$ cat config.mk
export PLATFORM = asap7
export DESIGN_NAME = foc_loop_sched
export DESIGN_NICKNAME = d
export VERILOG_FILES = /design/src/rtl/foc_pkg.sv /design/src/rtl/tick_gen.sv /design/src/rtl/foc_loop_sched.sv
export SDC_FILE = /design/constraint.sdc
export NUM_CORES = 1
export LEC_CHECK = 0
export ABC_AREA = 1
export BUFFER_PORTS_ARGS = -buffer_cell BUFx2_ASAP7_75t_R
export CAP_MARGIN = 20
export CELL_PAD_IN_SITES_DETAIL_PLACEMENT = 1
export CELL_PAD_IN_SITES_GLOBAL_PLACEMENT = 1
export CORE_ASPECT_RATIO = 2
export CORE_MARGIN = 1
export CORE_UTILIZATION = 47
export CORNER = TC
export CTS_CLUSTER_DIAMETER = 50
export CTS_CLUSTER_SIZE = 40
export DETAILED_ROUTE_END_ITERATION = 8
export PLACE_DENSITY = 0.89
export SETUP_SLACK_MARGIN = 5.0
export SLEW_MARGIN = 10
export SYNTH_ARGS = -nofsm -noshare
export SYNTH_HDL_FRONTEND = slang
export SYNTH_SLANG_ARGS = --single-unit
$ cat constraint.sdc
# times in ps, capacitances in fF
create_clock -name clk -period 1470 [get_ports clk]
set_input_delay 294 -clock clk [delete_from_list [all_inputs] [get_ports clk]]
set_output_delay 294 -clock clk [all_outputs]
set_load 10 [all_outputs]
$ cat src/rtl/foc_pkg.sv
// Shared types and constants for the FOC loop scheduler.
package foc_pkg;

  typedef enum logic [1:0] {
    IDLE  = 2'd0,
    WR    = 2'd1,
    RUN   = 2'd2,
    FAULT = 2'd3
  } sched_state_t;

  localparam logic CFG_SEL_D = 1'b0;
  localparam logic CFG_SEL_Q = 1'b1;

endpackage

$ cat src/rtl/tick_gen.sv
// Free-running period counter; emits a one-cycle tick every `period` cycles.
module tick_gen #(
  parameter int CNT_W = 16
) (
  input  logic             clk,
  input  logic             reset,
  input  logic             enable,
  input  logic [CNT_W-1:0] period,
  output logic             tick
);

  localparam logic [CNT_W-1:0] ONE = CNT_W'(1);

  logic [CNT_W-1:0] cnt;
  logic             run;

  assign run = enable && (period != '0);
  // Live compare: lowering period below cnt fires on the next cycle.
  assign tick = run && (cnt >= period - ONE);

  always_ff @(posedge clk) begin
    if (reset || !run) begin
      cnt <= '0;
    end else if (tick) begin
      cnt <= '0;
    end else begin
      cnt <= cnt + ONE;
    end
  end

endmodule

$ cat src/rtl/foc_loop_sched.sv
// Periodic launcher for the FOC pipeline with overrun/latency/timeout tracking
// and an idle-only arbiter for PID gain writes.
module foc_loop_sched
  import foc_pkg::*;
#(
  parameter int D_WIDTH = 32,
  parameter int CNT_W   = 16,
  parameter int TIMEOUT = 1024
) (
  input  logic               clk,
  input  logic               reset,
  input  logic               enable,
  input  logic [CNT_W-1:0]   period,
  input  logic               foc_ready,
  output logic               foc_valid,
  input  logic               cfg_req,
  input  logic               cfg_sel,
  input  logic [D_WIDTH-1:0] cfg_addr,
  input  logic [D_WIDTH-1:0] cfg_data,
  output logic               cfg_ack,
  output logic               pid_d_wen,
  output logic               pid_q_wen,
  output logic [D_WIDTH-1:0] pid_addr,
  output logic [D_WIDTH-1:0] pid_data,
  output logic               busy,
  output logic               fault,
  output logic [CNT_W-1:0]   overrun_cnt,
  output logic [CNT_W-1:0]   last_latency
);

  localparam int TO_W  = $clog2(TIMEOUT + 1);
  localparam int SAT_W = TO_W + CNT_W;
  localparam logic [TO_W-1:0]  LAT_ONE  = TO_W'(1);
  localparam logic [TO_W-1:0]  LAT_LAST = TO_W'(TIMEOUT - 1);
  localparam logic [CNT_W-1:0] CNT_ONE  = CNT_W'(1);
  localparam logic [CNT_W-1:0] CNT_MAX  = '1;

  function automatic logic [CNT_W-1:0] sat_inc(input logic [CNT_W-1:0] v);
    if (v == CNT_MAX) return v;
    return v + CNT_ONE;
  endfunction

  function automatic logic [CNT_W-1:0] sat_lat(input logic [TO_W-1:0] v);
    logic [SAT_W-1:0] wide;
    wide = SAT_W'(v);
    if (wide > SAT_W'(CNT_MAX)) return CNT_MAX;
    return wide[CNT_W-1:0];
  endfunction

  sched_state_t    state_q;
  logic            pend_q;
  logic [TO_W-1:0] lat_q;
  logic            tick;
  logic            launch;
  logic            drop;
  logic            pend_set;
  logic            run_done;

  tick_gen #(.CNT_W(CNT_W)) u_tick_gen (
    .clk    (clk),
    .reset  (reset),
    .enable (enable),
    .period (period),
    .tick   (tick)
  );

  assign busy  = (state_q == RUN);
  assign fault = (state_q == FAULT);

  // foc_valid is high only in the first RUN cycle, which masks ready there.
  assign run_done = (state_q == RUN) && !foc_valid && foc_ready;

  always_comb begin
    launch   = 1'b0;
    drop     = 1'b0;
    pend_set = 1'b0;
    case (state_q)
      IDLE: begin
        launch = enable && (pend_q || (tick && foc_ready));
        drop   = tick && (pend_q || !foc_ready);
      end
      WR: begin
        pend_set = tick && !pend_q;
        drop     = tick && pend_q;
      end
      default: drop = tick;
    endcase
  end

  always_ff @(posedge clk) begin
    if (reset) begin
      state_q      <= IDLE;
      pend_q       <= 1'b0;
      lat_q        <= '0;
      foc_valid    <= 1'b0;
      cfg_ack      <= 1'b0;
      pid_d_wen    <= 1'b0;
      pid_q_wen    <= 1'b0;
      pid_addr     <= '0;
      pid_data     <= '0;
      overrun_cnt  <= '0;
      last_latency <= '0;
    end else begin
      foc_valid <= 1'b0;
      cfg_ack   <= 1'b0;
      pid_d_wen <= 1'b0;
      pid_q_wen <= 1'b0;

      if (drop) overrun_cnt <= sat_inc(overrun_cnt);

      if (!enable || launch) pend_q <= 1'b0;
      else if (pend_set)     pend_q <= 1'b1;

      case (state_q)
        IDLE: begin
          if (launch) begin
            state_q   <= RUN;
            foc_valid <= 1'b1;
            lat_q     <= LAT_ONE;
          end else if (cfg_req) begin
            state_q   <= WR;
            cfg_ack   <= 1'b1;
            pid_d_wen <= (cfg_sel == CFG_SEL_D);
            pid_q_wen <= (cfg_sel == CFG_SEL_Q);
            pid_addr  <= cfg_addr;
            pid_data  <= cfg_data;
          end
        end
        WR: state_q <= IDLE;
        RUN: begin
          if (run_done) begin
            state_q      <= IDLE;
            last_latency <= sat_lat(lat_q);
          end else if (lat_q == LAT_LAST) begin
            state_q <= FAULT;
          end else begin
            lat_q <= lat_q + LAT_ONE;
          end
        end
        FAULT: if (!enable) state_q <= IDLE;
        default: state_q <= IDLE;
      endcase
    end
  end

endmodule
# Word level (Yosys, flattened, before mapping)
# Index checks and enable logic that the tools add are counted.
# word_totals
output_inout_bits,102
wordCells,83
ff_bits,125
inputBits,86
# op_classes
muxes,19
magnitude_cmp,1
n_bitwise,4
n_addsub,4
n_eq_ne,12
n_reduce_logical,31
# op_table
op,n
$mux 11,3
$add 16x1->16 const B,2
$pmux 11 s2,1
$eq 16x16->1 const B,1
$ge 16x16->1,1
$mux 16,1
$reduce_bool 16->1,1
$sub 16x1->16 const B,1
$add 11x1->11 const B,1
$eq 11x10->1 const B,1
$mux 2,5
$ne 2x2->1 const B,5
$logic_and 1x1->1,9
$pmux 2 s4,1
$mux 1,7
$reduce_and 3->1,2
$reduce_or 2->1,3
$logic_not 1->1,5
$eq 2x2->1 const B,2
$logic_or 1x1->1,4
$not 1->1,4
$reduce_and 2->1,2
$reduce_and 4->1,1
$reduce_or 4->1,1
other kinds (7),7

# Logic depth before layout (Yosys ltp)
# Gate-level depths: netlist of the first run.
# logic_depth
depth_word,9
depth_mapped,20
depth_no_buf,19

# By module
# A second synthesis of the first run with hierarchy kept.
# unflattened
hier_cells,822
area_unflattened_um2,101.987
# modules_own_cells
module,area_per_inst_um2,cells_per_inst,seq_area_each_um2,n_inst
foc_loop_sched,73.337,590,31.784,1
tick_gen,28.650,232,4.666,1

# Least setup slack after synthesis of the first run
# Ideal clock, no wire load.
# synth_timing
kind,input-to-reg
from,input port period[0]
to,register pid_addr[0]
path_slack_ps,766.9
t_arrival_ps,681.6
required_ps,1448.5
path_stages,18
setup_time_ps,21.5
n_path_buf,2
path_cell_list,NOR2x2 -> NAND2x2 -> NOR2x2 -> NAND3x2 -> NOR3x1 -> OAI21x1 -> INVx1 -> OAI21x1 -> INVx1 -> OAI21x1 -> NOR2x1 -> AOI21x1 -> AOI21x1 -> OAI21x1 -> BUFx6f -> BUFx4f -> OAI21x1 -> AOI21x1
# synth_between
elab_chain_len,9
elab_cells_between_ends,11
classes_between,1 x add/sub; 1 x order compare; 1 x mux; 1 x bitwise; 7 x reduce/logical
# synth_rtl
item,line_no,source
start: declaration,foc_loop_sched.sv:13,"input logic [CNT_W-1:0] period,"
$sub 16x1->16 / $reduce_bool 16->1 (equally long branches),"tick_gen.sv:19, tick_gen.sv:17",
$ge 16x16->1 / $logic_and 1x1->1 (equally long branches),"tick_gen.sv:19, tick_gen.sv:17",
$logic_and 1x1->1 *,tick_gen.sv:19,assign tick = run && (cnt >= period - ONE);
$logic_and 1x1->1 *,foc_loop_sched.sv:79,launch = enable && (pend_q || (tick && foc_ready));
$logic_or 1x1->1 *,foc_loop_sched.sv:79,
$logic_and 1x1->1 *,foc_loop_sched.sv:79,
$mux 1 *,foc_loop_sched.sv:77,case (state_q)
$not 1->1 (no source line) *,--,
$reduce_and 3->1 (no source line) *,--,
end signal: assignment,foc_loop_sched.sv:125,pid_addr <= cfg_addr;
end: declaration,foc_loop_sched.sv:23,"output logic [D_WIDTH-1:0] pid_addr,"
# Every way passes the cells marked *; elsewhere a longest branch is shown, timed or not.
# A chain may end at the register's enable or synchronous reset.

# Worst setup path in the final report of the first run
# layout_timing
from,input port period[0]
to,register pid_data[12]
# layout_between
elab_chain_len,9
elab_cells_between_ends,11
classes_between,1 x add/sub; 1 x order compare; 1 x mux; 1 x bitwise; 7 x reduce/logical
# layout_rtl
item,line_no,source
$sub 16x1->16 / $reduce_bool 16->1 (equally long branches),"tick_gen.sv:19, tick_gen.sv:17",
$ge 16x16->1 / $logic_and 1x1->1 (equally long branches),"tick_gen.sv:19, tick_gen.sv:17",
$logic_and 1x1->1 *,tick_gen.sv:19,
$logic_and 1x1->1 *,foc_loop_sched.sv:79,
$logic_or 1x1->1 *,foc_loop_sched.sv:79,
$logic_and 1x1->1 *,foc_loop_sched.sv:79,
$mux 1 *,foc_loop_sched.sv:77,
$not 1->1 (no source line) *,--,
$reduce_and 3->1 (no source line) *,--,
end signal: assignment,foc_loop_sched.sv:126,pid_data <= cfg_data;
end: declaration,foc_loop_sched.sv:24,"output logic [D_WIDTH-1:0] pid_data,"
# Marks and branches as above.

==> implementation parameters, run 1 <==
Parameter                              Value

Die
  Row Count ... 79
  Initial standard-cell utilization of the core ... 47.8%
  Chip width ... 12.8 um
  Io pins ... 188
  Placeable core region ... 230 um^2
  Die area ... 303 um^2
  Overall die height ... 23.7 um

Status
  Status ... finished, final reports clean

STA
  Tightest hold margin ... 58.4 ps
  Final setup slack of the worst path ... 724 ps
  Final Skew ... 7.80 ps
  Max Clk Rate ... 1340 MHz
  Share of the clock period used by the worst path ... 50.8%
  Pins Over Slew Limit ... 0
  Finish-stage setup viols ... 0
  Slew @ Worst Pin ... 303 ps
  Number of failing hold endpoints at the final stage ... 0
  Final total negative setup slack ... 0 ps
  Fin crit period ... 746 ps
  Max_slew headroom ... 5.19%
  Setup repair after global routing missed its margin ... false

Synthesis
  Seq/Total Area, Yosys ... 33.1%
  Share of async-settable or async-resettable flops after synthesis ... 0%
  Post-synth cell types ... 33
  Yosys synthesis warning count ... 1
  Syn Std Cell Area ... 110 um^2
  Leading register cell type out of synthesis ... DFFHQNx1_ASAP7_75t_R
  Number of register bits inferred by synthesis ... 125
  Post-Syn Area per Cell ... 0.125 um^2
  Number of instances in the synthesized netlist ... 885

Flow run
  Max-capacitance violation count ... 0

Setup path
  Crit-path max cell delay ... 60 ps
  Type of the worst setup path ... in2reg
  Gate family responsible for the most delay along the worst path ... simple AND/OR/NAND/NOR gates
  Crit path max-delay cell type ... NAND3x1_ASAP7_75t_R
  Endpoint arrival time on the critical path ... 805 ps
  CP required ... 1528 ps
  Crit-path cells ... BUFx2 -> NOR2x2 -> NAND2x2 -> NOR2x2 -> NAND2x1 -> NOR2x2 -> NAND2x2 -> INVx2 -> OAI21x1 -> NAND2x1 -> NOR2x1 -> AOI21x1 -> NAND2x1 -> OAI21x1 -> OAI21x1 -> AOI21x1 -> BUFx6f -> NAND3x1 -> AOI21x1
  Nature of the critical path startpoint ... primary input
  Peak fanout along the critical path ... 76
  Endpoint type of the worst setup path ... flip-flop
  Combined buffer and inverter count along the critical path ... 3

Drt
  Sum of routed wire length over all layers ... 2450 um
  Final routed wire length divided by cell count ... 2.02 um
  Drt first-iter violations ... 87
  DR DRC count ... 0
  Detailed-route via count ... 7845
  Average vias per placed instance ... 6.47
  First-pass DRT Iterations ... 3
  Number of nets with antenna violations after detailed routing ... 0

Placed design
  Pre-CTS setup slack ... 666 ps
  Final weighted congestion in routability-driven placement ... 0.541
  Detailed placement HPWL ... 1840 um
  Total placed cells including tap cells ... 1180
  Port-buffer cells ... 182

Clocking
  Largest buffer count on any clock path ... 2
  Clock H-tree levels ... 4
  Clk pin slew, worst setup/hold paths ... 12 ps
  Sinks on the clock net ... 125
  CTS tree ... done
  Worst-skew pair later-pin latency ... 80 ps
  CTS buffer count ... 17
  Master cell of the clock root buffer ... BUFx8_ASAP7_75t_R
  Setup repair bufs after CTS ... 0
  Cts-stage hold buffer count ... 0
  Count of instances resized after the clock tree is built ... 0

Global routing
  First-pass GRT wire length ... 3900 um
  Vias in the first global route ... 8090
  GRT Util Overall ... 10.0%
  Maximum number of pins on one net before global-route repair ... 78
  Total congestion overflow ... 0

Pwr
  PnR Total Power ... 0.000318 W
  Worst VDD drop ... 1890 uV
  Power per Cell Area ... 2400 mW/mm^2
  Leakage component of the power ... 115 nW

Cells and area
  Final-stage net count ... 1127
  Post-synthesis to final-layout area growth ... 20.2%
  Non-filler cells, final ... 1212
  Number of antenna diodes ... 0
  Fraction of final layout cells sized beyond drive strength 1 ... 28.5%

Hold path
  Worst min path class ... reg2reg
## logic make-up (layout without fill, tap and decap cells)
logic type,after synthesis,count (layout),synth area share [%]
AOI/OAI and AO/OA,259,259,26.7
DFF,125,125,33.1
xor gates and xnor gates,15,15,2.18
buffers and inverters,215,380,10.4
and+or+nand+nor,270,270,27.6
other,1,5,0.0397
## flip-flops by register name, summed over array words and instances, names as in the netlist
name	count
pid_addr	32
u_tick_gen.cnt	16
cfg_ack	1
last_latency	11
pid_q_wen	1
pid_data	32
lat_q	11
pid_d_wen	1
state_q	2
overrun_cnt	16
foc_valid	1
pend_q	1
## power breakdown
| group | switching, W | internal (W) | total (W) | leakage, nW |
|---|---|---|---|---|
| sequential | 0.00000135 | 0.000106 | 0.000108 | 27.7 |
| clock | 0.0000515 | 0.000104 | 0.000156 | 11.9 |
| combinational | 0.0000402 | 0.0000147 | 0.0000549 | 75.6 |
## cells in the final DEF, fill, tap and decap left out, types with 4 or more instances in the layout
| master | instances |
|---|---|
| BUFx2_ASAP7_75t_R | 180 |
| BUFx3_ASAP7_75t_R | 5 |
| AND3x1_ASAP7_75t_R | 32 |
| OAI21x1_ASAP7_75t_R | 105 |
| AO21x1_ASAP7_75t_R | 17 |
| NAND2x1_ASAP7_75t_R | 57 |
| NOR2x1_ASAP7_75t_R | 50 |
| BUFx16f_ASAP7_75t_R | 16 |
| XOR2x2_ASAP7_75t_R | 12 |
| NAND3x1_ASAP7_75t_R | 82 |
| NOR3x1_ASAP7_75t_R | 4 |
| OR3x1_ASAP7_75t_R | 11 |
| AND2x2_ASAP7_75t_R | 23 |
| INVx1_ASAP7_75t_R | 158 |
| TIELOx1_ASAP7_75t_R | 5 |
| DFFHQNx1_ASAP7_75t_R | 125 |
| INVx3_ASAP7_75t_R | 5 |
| OA21x2_ASAP7_75t_R | 31 |
| AOI21x1_ASAP7_75t_R | 100 |
## cells in the mapped netlist, types with 4 or more instances
master                number  share of area (%)
BUFx3_ASAP7_75t_R          4               0.32
AOI21x1_ASAP7_75t_R      100                 11
XOR2x2_ASAP7_75t_R        12                1.7
NOR2x1_ASAP7_75t_R        50                4.0
NAND3x1_ASAP7_75t_R       82                 12
OAI21x1_ASAP7_75t_R      105                 11
NAND2x1_ASAP7_75t_R       57                4.5
OA21x2_ASAP7_75t_R        31                2.9
OR3x1_ASAP7_75t_R         11               0.87
INVx1_ASAP7_75t_R        159                6.3
NOR3x1_ASAP7_75t_R         4               0.58
BUFx2_ASAP7_75t_R         44                2.9
AND2x2_ASAP7_75t_R        23                1.8
AO21x1_ASAP7_75t_R        17                1.3
AND3x1_ASAP7_75t_R        32                2.5
DFFHQNx1_ASAP7_75t_R     125                 33
## through the flow
stage	cell area, um^2	utilization, %
2_1_floorplan	110	-
3_3_place_gp	125	54.1
3_5_place_dp	125	54.1
4_1_cts	132	57.5
5_1_grt	132	57.5
6_report	132	57.5
## routing by layer
| layer | vias up | routed length, um | global-route usage [%] |
|---|---|---|---|
| M1 | 3160 | - | - |
| M2 | 4258 | 807 | 18.4 |
| M3 | 319 | 1360 | 23.1 |
| M4 | 106 | 153 | 2.92 |
| M5 | 2 | 122 | 3.76 |
| M6 | 0 | 0 | 0 |
| M7 | - | 0 | 0 |
## layout make-up
| cell class | count | area (um^2) |
|---|---|---|
| Tie cell | 5 | 0.219 |
| Timing Repair Buffer | 187 | 13.9 |
| Clock buffer | 24 | 7.03 |
| Inverter | 161 | 7.10 |
| Tap cell | 158 | 4.61 |
| Clock inverter | 8 | 0.948 |
| Fill cell | 1691 | 97.9 |
| Sequential cell | 125 | 36.5 |
| Multi-Input combinational cell | 544 | 62.3 |
## worst paths after layout
check / start / to / slack [ps] / cells past startpoint
worst max-delay path: period[0] / pid_data[12]$_SDFFE_PP0P_ / 724 / 19
worst min-delay path: overrun_cnt[1]$_SDFFE_PP0P_ / overrun_cnt[1]$_SDFFE_PP0P_ / 58 / 1
worst max register to register: overrun_cnt[1]$_SDFFE_PP0P_ / overrun_cnt[2]$_SDFFE_PP0P_ / 930 / 18
worst min register to register: overrun_cnt[1]$_SDFFE_PP0P_ / overrun_cnt[1]$_SDFFE_PP0P_ / 58 / 1
Power figures use the tool's default switching activity.
==> run 2: changes to the inputs <==
Settings changed: ABC_AREA 1 to 0, CORE_UTILIZATION 47 to 42, PLACE_DENSITY 0.89 to 0.83.
Clock period 1470 ps to 780 ps, I/O delays scaled along.
==> run 2 against run 1 <==
Utilization down 5.5 points. Total power up 86%. Largest power group unchanged. Worst hold slack worse by 6.1 ps. Clock power up 87%. Count of clock-buffer cells in the layout up 2. Die area down 0.41%. Final cell count down 7.8%.
==> implementation parameters, run 2 <==
Parameter                              Value

Synthesis
  Library cell with the highest instance count after synthesis ... INVx1_ASAP7_75t_R (unchanged)
  Area contributors post-synth ... DFFHQNx1_ASAP7_75t_R, AOI211x1_ASAP7_75t_R, INVx1_ASAP7_75t_R (was DFFHQNx1_ASAP7_75t_R, NAND3x1_ASAP7_75t_R, OAI21x1_ASAP7_75t_R)
  Share of async-settable or async-resettable flops after synthesis ... 0% (unchanged)
  Yosys synthesis warning count ... 1 (unchanged)
  Number of register bits inferred by synthesis ... 125 (unchanged)
  Syn Std Cell Area ... 98.0 um^2 (was 110 um^2)
  Number of instances in the synthesized netlist ... 798 (was 885)
  Most area-hungry cell type in the Yosys netlist ... DFFHQNx1_ASAP7_75t_R (unchanged)
  Leading register cell type out of synthesis ... DFFHQNx1_ASAP7_75t_R (unchanged)
  Post-Syn Area per Cell ... 0.123 um^2 (was 0.125 um^2)
  Area fraction of the dominant cell type after synthesis ... 37.2% (was 33.1%)
  Post-synth cell types ... 39 (was 33)
  Seq/Total Area, Yosys ... 37.2% (was 33.1%)
  Top post-synthesis cells by count ... INVx1_ASAP7_75t_R, DFFHQNx1_ASAP7_75t_R, AND4x1_ASAP7_75t_R (was INVx1_ASAP7_75t_R, DFFHQNx1_ASAP7_75t_R, OAI21x1_ASAP7_75t_R)

Cells and area
  Number of fill cells in the layout ... 1594 (was 1691)
  Final-stage net count ... 1034 (was 1127)
  Number of antenna diodes ... 0 (unchanged)
  Leading cell types in the layout, fill and taps excluded ... INVx1_ASAP7_75t_R, BUFx2_ASAP7_75t_R, DFFHQNx1_ASAP7_75t_R, AND4x1_ASAP7_75t_R, AOI211x1_ASAP7_75t_R (was BUFx2_ASAP7_75t_R, INVx1_ASAP7_75t_R, DFFHQNx1_ASAP7_75t_R, OAI21x1_ASAP7_75t_R, AOI21x1_ASAP7_75t_R)
  Post-synthesis to final-layout area growth ... 21.7% (was 20.2%)
  Non-filler cells, final ... 1118 (was 1212)
  Register Area ... 36.5 um^2 (unchanged)
  Top flop regs ... pid_addr (32), pid_data (32) (unchanged)
  Combined area of the multi-input logic cells ... 47.8 um^2 (was 62.3 um^2)
  Most frequent standard cell in the layout excluding fill and tap cells ... INVx1_ASAP7_75t_R (was BUFx2_ASAP7_75t_R)
  Fraction of final layout cells sized beyond drive strength 1 ... 31.5% (was 28.5%)

STA
  Max_slew headroom ... 38.7% (was 5.19%)
  Max Clk Rate ... 1780 MHz
  Fin crit period ... 562 ps
  Pins Over Slew Limit ... 0 (unchanged)
  Finish-stage setup viols ... 0 (unchanged)
  Share of the clock period used by the worst path ... 72.1%
  Tightest hold margin ... 52.4 ps (was 58.4 ps)
  Final total negative setup slack ... 0 ps (unchanged)
  Final Skew ... 7.35 ps (was 7.80 ps)
  Number of failing hold endpoints at the final stage ... 0 (unchanged)
  Slew @ Worst Pin ... 196 ps (was 303 ps)
  Setup repair after global routing missed its margin ... false (unchanged)

Flow run
  Max-capacitance violation count ... 0 (unchanged)

Pwr
  PnR Total Power ... 0.000592 W (was 0.000318 W)
  Share of power burned in the clock network ... 49.2% (was 48.9%)
  Power per Cell Area ... 4970 mW/mm^2 (was 2400 mW/mm^2)
  Internal Dissipation ... 0.000431 W (was 0.000225 W)
  Switching component of the power ... 0.000161 W (was 0.0000931 W)
  Worst VDD drop ... 4280 uV (was 1890 uV)
  Leakage component of the power ... 101 nW (was 115 nW)
  Proportion of power drawn by combinational gates ... 15.5% (was 17.3%)
  Share of total power consumed by net switching ... 27.2% (was 29.2%)
  Power share of the sequential group ... 35.3% (was 33.9%)

Die
  Io pins ... 188 (unchanged)
  Placeable core region ... 229 um^2 (was 230 um^2)
  Die area ... 302 um^2 (was 303 um^2)
  Chip width ... 12.8 um (about the same)
  Row Count ... 79 (unchanged)
  Overall die height ... 23.6 um (was 23.7 um)
  Initial standard-cell utilization of the core ... 42.8% (was 47.8%)

Global routing
  GR M2 Demand/Resource ... 18.6% (was 18.4%)
  Vias in the first global route ... 7322 (was 8090)
  GRT Util Overall ... 9.33% (was 10.0%)
  First-pass GRT wire length ... 3670 um (was 3900 um)
  Maximum number of pins on one net before global-route repair ... 70 (was 78)
  Most utilized layer in the global route result ... M3 (unchanged)
  M4 GRT Util ... 2.89% (was 2.92%)
  Total congestion overflow ... 0 (unchanged)
  M3 Use GR ... 20.5% (was 23.1%)

Setup path
  Peak fanout along the critical path ... 69 (was 76)
  Nature of the critical path startpoint ... primary input (unchanged)
  Endpoint arrival time on the critical path ... 618 ps (was 805 ps)
  Worst reg-to-reg setup slack ... 300 ps (was 930 ps)
  Endpoint type of the worst setup path ... flip-flop (unchanged)
  Type of the worst setup path ... in2reg (unchanged)
  CP required ... 835 ps (was 1528 ps)
  Crit path from ... period[2] (was period[0])
  Crit Reg-Reg Startpoint ... u_tick_gen.cnt[0]$_SDFF_PP0_ (was overrun_cnt[1]$_SDFFE_PP0P_)

Drt
  Sum of routed wire length over all layers ... 2300 um (was 2450 um)
  Amount of wire on M3 after detailed routing ... 1230 um (was 1360 um)
  Average vias per placed instance ... 6.52 (was 6.47)
  Number of nets with antenna violations after detailed routing ... 0 (unchanged)
  Drt first-iter violations ... 139 (was 87)
  Final routed wire length divided by cell count ... 2.06 um (was 2.02 um)
  M4 Routed Length ... 179 um (was 153 um)
  DR DRC count ... 0 (unchanged)
  First-pass DRT Iterations ... 4 (was 3)
  Length of routed wiring on M2 ... 800 um (was 807 um)
  Detailed-route via count ... 7287 (was 7845)

Clocking
  Sinks on the clock net ... 125 (unchanged)
  CTS buffer count ... 17 (unchanged)
  Clock H-tree levels ... 4 (unchanged)
  Cts-stage hold buffer count ... 0 (unchanged)
  Worst-skew pair later-pin latency ... 79 ps (was 80 ps)
  Count of instances resized after the clock tree is built ... 0 (unchanged)
  Master cell of the clock root buffer ... BUFx8_ASAP7_75t_R (unchanged)
  Largest buffer count on any clock path ... 2 (unchanged)
  Clk pin slew, worst setup/hold paths ... 11 ps (was 12 ps)
  Setup repair bufs after CTS ... 0 (unchanged)
  CTS tree ... done (unchanged)

Placed design
  Total placed cells including tap cells ... 1087 (was 1180)
  Final weighted congestion in routability-driven placement ... 0.537 (was 0.541)
  Detailed placement HPWL ... 1670 um (was 1840 um)
  Port-buffer cells ... 182 (unchanged)

Hold path
  Worst min path class ... reg2reg (unchanged)
  Launch instance of the worst min-delay path ... overrun_cnt[14]$_SDFFE_PP0P_ (was overrun_cnt[1]$_SDFFE_PP0P_)

Status
  Status ... finished, final reports clean (unchanged)
run 2: area by class of cell:
cell class | count | share of cell area (%)
repair buffers | 189 | 11.7
clock inverters | 5 | 0.355
flip-flops and latches | 125 | 30.6
clock buffers | 26 | 6.13
inverters | 194 | 7.12
well taps | 158 | 3.86
tie cells | 5 | 0.183
multi-input cells | 416 | 40.1
run 2: power by group through the flow:
stage	clock network (W)	logic, W	registers (W)
after global placement	0	0.0000914	0.000213
after floorplan	0	0.0000725	0.000213
after CTS	0.000295	0.0000924	0.000209
after global routing	0.000301	0.0000953	0.000209
final	0.000291	0.0000917	0.000209
after detailed placement	0	0.0000920	0.000214
run 2: worst paths after layout:
| path | endpoint | cells past startpoint |
|---|---|---|
| setup / recovery | pid_data[14]$_SDFFE_PP0P_ | 11 |
| hold / removal | overrun_cnt[14]$_SDFFE_PP0P_ | 1 |
| setup reg to reg | pid_addr[3]$_SDFFE_PP0P_ | 10 |
| hold reg to reg | overrun_cnt[14]$_SDFFE_PP0P_ | 1 |
run 2: critical path, stage by stage:
cell,delay [ps]
BUFx2_ASAP7_75t_R,23
OR4x1_ASAP7_75t_R,57
OR4x1_ASAP7_75t_R,51
OA211x2_ASAP7_75t_R,36
AO221x1_ASAP7_75t_R,36
AND2x2_ASAP7_75t_R,23
AOI221x1_ASAP7_75t_R,36
AO21x2_ASAP7_75t_R,36
BUFx3_ASAP7_75t_R,69
AND4x1_ASAP7_75t_R,52
AOI211x1_ASAP7_75t_R,13
run 2: logic make-up after synthesis:
group / count (synthesis) / share of synthesized area [%]
buffers and inverters: 256 / 14.0
and+or+nand+nor: 236 / 22.9
AOI/OAI and AO/OA: 166 / 23.7
DFF: 125 / 37.2
xor gates and xnor gates: 12 / 1.96
adders and majority gates: 2 / 0.268
other: 1 / 0.0446
run 2: metrics by stage:
stage,instance area (um^2),util [%],setup WS [ps]
after CTS,119,52.0,220
final,119,52.0,218
after detailed placement,112,48.7,140
after global placement,112,48.7,146
after global routing,119,52.0,205
after floorplan,98.2,-,204
run 2: routing by layer:
metal / part of all wire, % / up-vias
M3: 53 / 361
M4: 7.8 / 85
M7: 0 / -
M6: 0 / 0
M1: - / 2982
M5: 4.0 / 0
M2: 35 / 3859
==> run 3: changes to the inputs <==
Clock period 780 ps to 571 ps, I/O delays scaled along.
==> run 3 against run 2 <==
Sequential power grew 36%. Die area is the same. Critical endpoint is now pid_addr[5]$_SDFFE_PP0P_. Clock skew grew 0.80 ps. Non-clock buffer count grew 1. Sequential cell count is the same. Final cell count grew 0.18%. Design area grew 0.28%. Utilization grew 0.15 points. Clock power grew 37%. Largest power group unchanged. Count of clock-buffer cells in the layout is the same. Total power grew 37%. Wire length shrank 1.2%.
==> implementation parameters, run 3 (synthesized netlist as in run 2, its figures left out) <==
Parameter                              Value

Die
  Io pins ... 188 (unchanged)
  Placeable core region ... 229 um^2 (unchanged)
  Overall die height ... 23.6 um (unchanged)
  Initial standard-cell utilization of the core ... 42.8% (unchanged)
  Chip width ... 12.8 um (unchanged)
  Die area ... 302 um^2 (unchanged)
  Row Count ... 79 (unchanged)

Clocking
  Cts-stage hold buffer count ... 0 (unchanged)
  Master cell of the clock root buffer ... BUFx8_ASAP7_75t_R (unchanged)
  Largest buffer count on any clock path ... 2 (unchanged)
  Count of instances resized after the clock tree is built ... 0 (unchanged)
  CTS tree ... done (unchanged)
  Clock H-tree levels ... 4 (unchanged)
  Worst-skew pair later-pin latency ... 79 ps (about the same)
  CTS buffer count ... 17 (unchanged)
  Clk pin slew, worst setup/hold paths ... 11 ps (about the same)
  Setup repair bufs after CTS ... 0 (unchanged)
  Sinks on the clock net ... 125 (unchanged)

Cells and area
  Fraction of final layout cells sized beyond drive strength 1 ... 31.6% (was 31.5%)
  Post-synthesis to final-layout area growth ... 22.0% (was 21.7%)
  Final core utilization ... 52.2% (was 52.0%)
  Final-stage net count ... 1035 (was 1034)
  Most frequent standard cell in the layout excluding fill and tap cells ... INVx1_ASAP7_75t_R (unchanged)
  Number of fill cells in the layout ... 1638 (was 1594)
  Number of antenna diodes ... 0 (unchanged)
  Leading cell types in the layout, fill and taps excluded ... INVx1_ASAP7_75t_R, BUFx2_ASAP7_75t_R, DFFHQNx1_ASAP7_75t_R, AND4x1_ASAP7_75t_R, AOI211x1_ASAP7_75t_R (unchanged)
  Top flop regs ... pid_addr (32), pid_data (32) (unchanged)

STA
  Pins Over Slew Limit ... 0 (unchanged)
  Max_slew headroom ... 35.6% (was 38.7%)
  Finish-stage setup viols ... 0 (unchanged)
  Slew @ Worst Pin ... 206 ps (was 196 ps)
  Max Clk Rate ... 1970 MHz
  Final Skew ... 8.16 ps (was 7.35 ps)
  Fin crit period ... 508 ps
  Final total negative setup slack ... 0 ps (unchanged)
  Setup repair after global routing missed its margin ... false (unchanged)
  Number of failing hold endpoints at the final stage ... 0 (unchanged)
  Share of the clock period used by the worst path ... 89.0%

Drt
  Amount of wire on M3 after detailed routing ... 1220 um (was 1230 um)
  Detailed-route via count ... 7350 (was 7287)
  Sum of routed wire length over all layers ... 2270 um (was 2300 um)
  Number of nets with antenna violations after detailed routing ... 0 (unchanged)
  DR DRC count ... 0 (unchanged)
  Drt first-iter violations ... 122 (was 139)
  Average vias per placed instance ... 6.56 (was 6.52)
  Final routed wire length divided by cell count ... 2.03 um (was 2.06 um)
  First-pass DRT Iterations ... 5 (was 4)
  Length of routed wiring on M2 ... 773 um (was 800 um)
  M4 Routed Length ... 183 um (was 179 um)

Pwr
  Power per Cell Area ... 6760 mW/mm^2 (was 4970 mW/mm^2)
  Worst VDD drop ... 4360 uV (was 4280 uV)
  Leakage component of the power ... 102 nW (was 101 nW)

Setup path
  CP required ... 628 ps (was 835 ps)
  Peak fanout along the critical path ... 65 (was 69)
  Worst reg-to-reg setup slack ... 90 ps (was 300 ps)
  Number of cells on the worst reg-to-reg path ... 10 (unchanged)
  Endpoint arrival time on the critical path ... 565 ps (was 618 ps)
  Crit Reg-Reg Startpoint ... u_tick_gen.cnt[0]$_SDFF_PP0_ (unchanged)
  Type of the worst setup path ... in2reg (unchanged)
  End of the worst register-to-register path ... pid_addr[5]$_SDFFE_PP0P_ (was pid_addr[3]$_SDFFE_PP0P_)
  CP endpoint ... pid_addr[5]$_SDFFE_PP0P_ (was pid_data[14]$_SDFFE_PP0P_)
  Nature of the critical path startpoint ... primary input (unchanged)
  Endpoint type of the worst setup path ... flip-flop (unchanged)
  Crit path from ... period[2] (unchanged)

Hold path
  Worst min path class ... reg2reg (unchanged)

Global routing
  First-pass GRT wire length ... 3660 um (was 3670 um)
  Maximum number of pins on one net before global-route repair ... 70 (unchanged)
  Vias in the first global route ... 7430 (was 7322)
  GRT Util Overall ... 9.25% (was 9.33%)
  Total congestion overflow ... 0 (unchanged)

Placed design
  Port-buffer cells ... 182 (unchanged)
  Final weighted congestion in routability-driven placement ... 0.543 (was 0.537)
  Detailed placement HPWL ... 1690 um (was 1670 um)

Status
  Status ... finished, final reports clean (unchanged)

Flow run
  Max-capacitance violation count ... 0 (unchanged)
## run 3: cell count changes in the layout (fill, tap and decap cells not counted), sizes merged
cell  delta
BUF      +1
INV      +1
## run 3: per-layer routing
metal	up-vias	share of wire (%)	track usage (%)
M1	2985	-	-
M2	3922	34	18.1
M3	356	54	20.3
M4	87	8.0	3.09
M5	0	4.3	3.33
M6	0	0	0
M7	-	0	0
## run 3: how the worst min path moves through the flow
| stage | end | start | slack [ps] | cells past startpoint |
|---|---|---|---|---|
| final | overrun_cnt[14]$_SDFFE_PP0P_ | overrun_cnt[14]$_SDFFE_PP0P_ | 53 | 1 |
| after floorplan | overrun_cnt[14]$_SDFFE_PP0P_ | overrun_cnt[14]$_SDFFE_PP0P_ | 51 | 1 |
| after global routing | overrun_cnt[14]$_SDFFE_PP0P_ | overrun_cnt[14]$_SDFFE_PP0P_ | 55 | 1 |
| after CTS | overrun_cnt[14]$_SDFFE_PP0P_ | overrun_cnt[14]$_SDFFE_PP0P_ | 54 | 1 |
| after detailed placement | overrun_cnt[14]$_SDFFE_PP0P_ | overrun_cnt[14]$_SDFFE_PP0P_ | 54 | 1 |
| after global placement | overrun_cnt[14]$_SDFFE_PP0P_ | overrun_cnt[14]$_SDFFE_PP0P_ | 53 | 1 |
## run 3: cell type report
| cell class | count | area, um^2 | area share (%) |
|---|---|---|---|
| clock buffer | 26 | 7.28 | 6.08 |
| clock inverter | 6 | 0.467 | 0.390 |
| inverter | 194 | 8.49 | 7.10 |
| multi-input combinational | 416 | 47.8 | 40.0 |
| sequential | 125 | 36.5 | 30.5 |
| tap | 158 | 4.61 | 3.85 |
| tie | 5 | 0.219 | 0.183 |
| timing repair buffer | 190 | 14.3 | 11.9 |
## run 3: per-stage QoR
stage | instance area (um^2) | total power [W] | hold WS [ps] | instances | setup slack (ps)
CTS | 120 | 0.000813 | 53.6 | 1120 | 85.6
floorplan | 98.2 | 0.000390 | 51.4 | 802 | 37.2
global placement | 112 | 0.000416 | 52.6 | 1088 | 20.6
detailed placement | 112 | 0.000417 | 53.5 | 1088 | 11.9
global route | 120 | 0.000827 | 55.4 | 1120 | 53.1
finish | 120 | 0.000808 | 52.9 | 1120 | 63.0
## run 3: where the power goes
part           switching [W]  internal [W]  leakage, nW
registers         0.00000852      0.000277         27.9
clock network       0.000125      0.000272         11.9
logic              0.0000863     0.0000386         62.2
total               0.000220      0.000588          102
## run 3: worst max-delay path, cell delays in order
cell                  delay (ps)
BUFx2_ASAP7_75t_R             23
OR4x1_ASAP7_75t_R             57
OR3x1_ASAP7_75t_R             49
AO21x1_ASAP7_75t_R            30
AOI22x1_ASAP7_75t_R           20
AO32x1_ASAP7_75t_R            30
AOI221x1_ASAP7_75t_R          40
AO21x2_ASAP7_75t_R            43
NAND3x1_ASAP7_75t_R           19
BUFx6f_ASAP7_75t_R            48
AOI211x1_ASAP7_75t_R          47
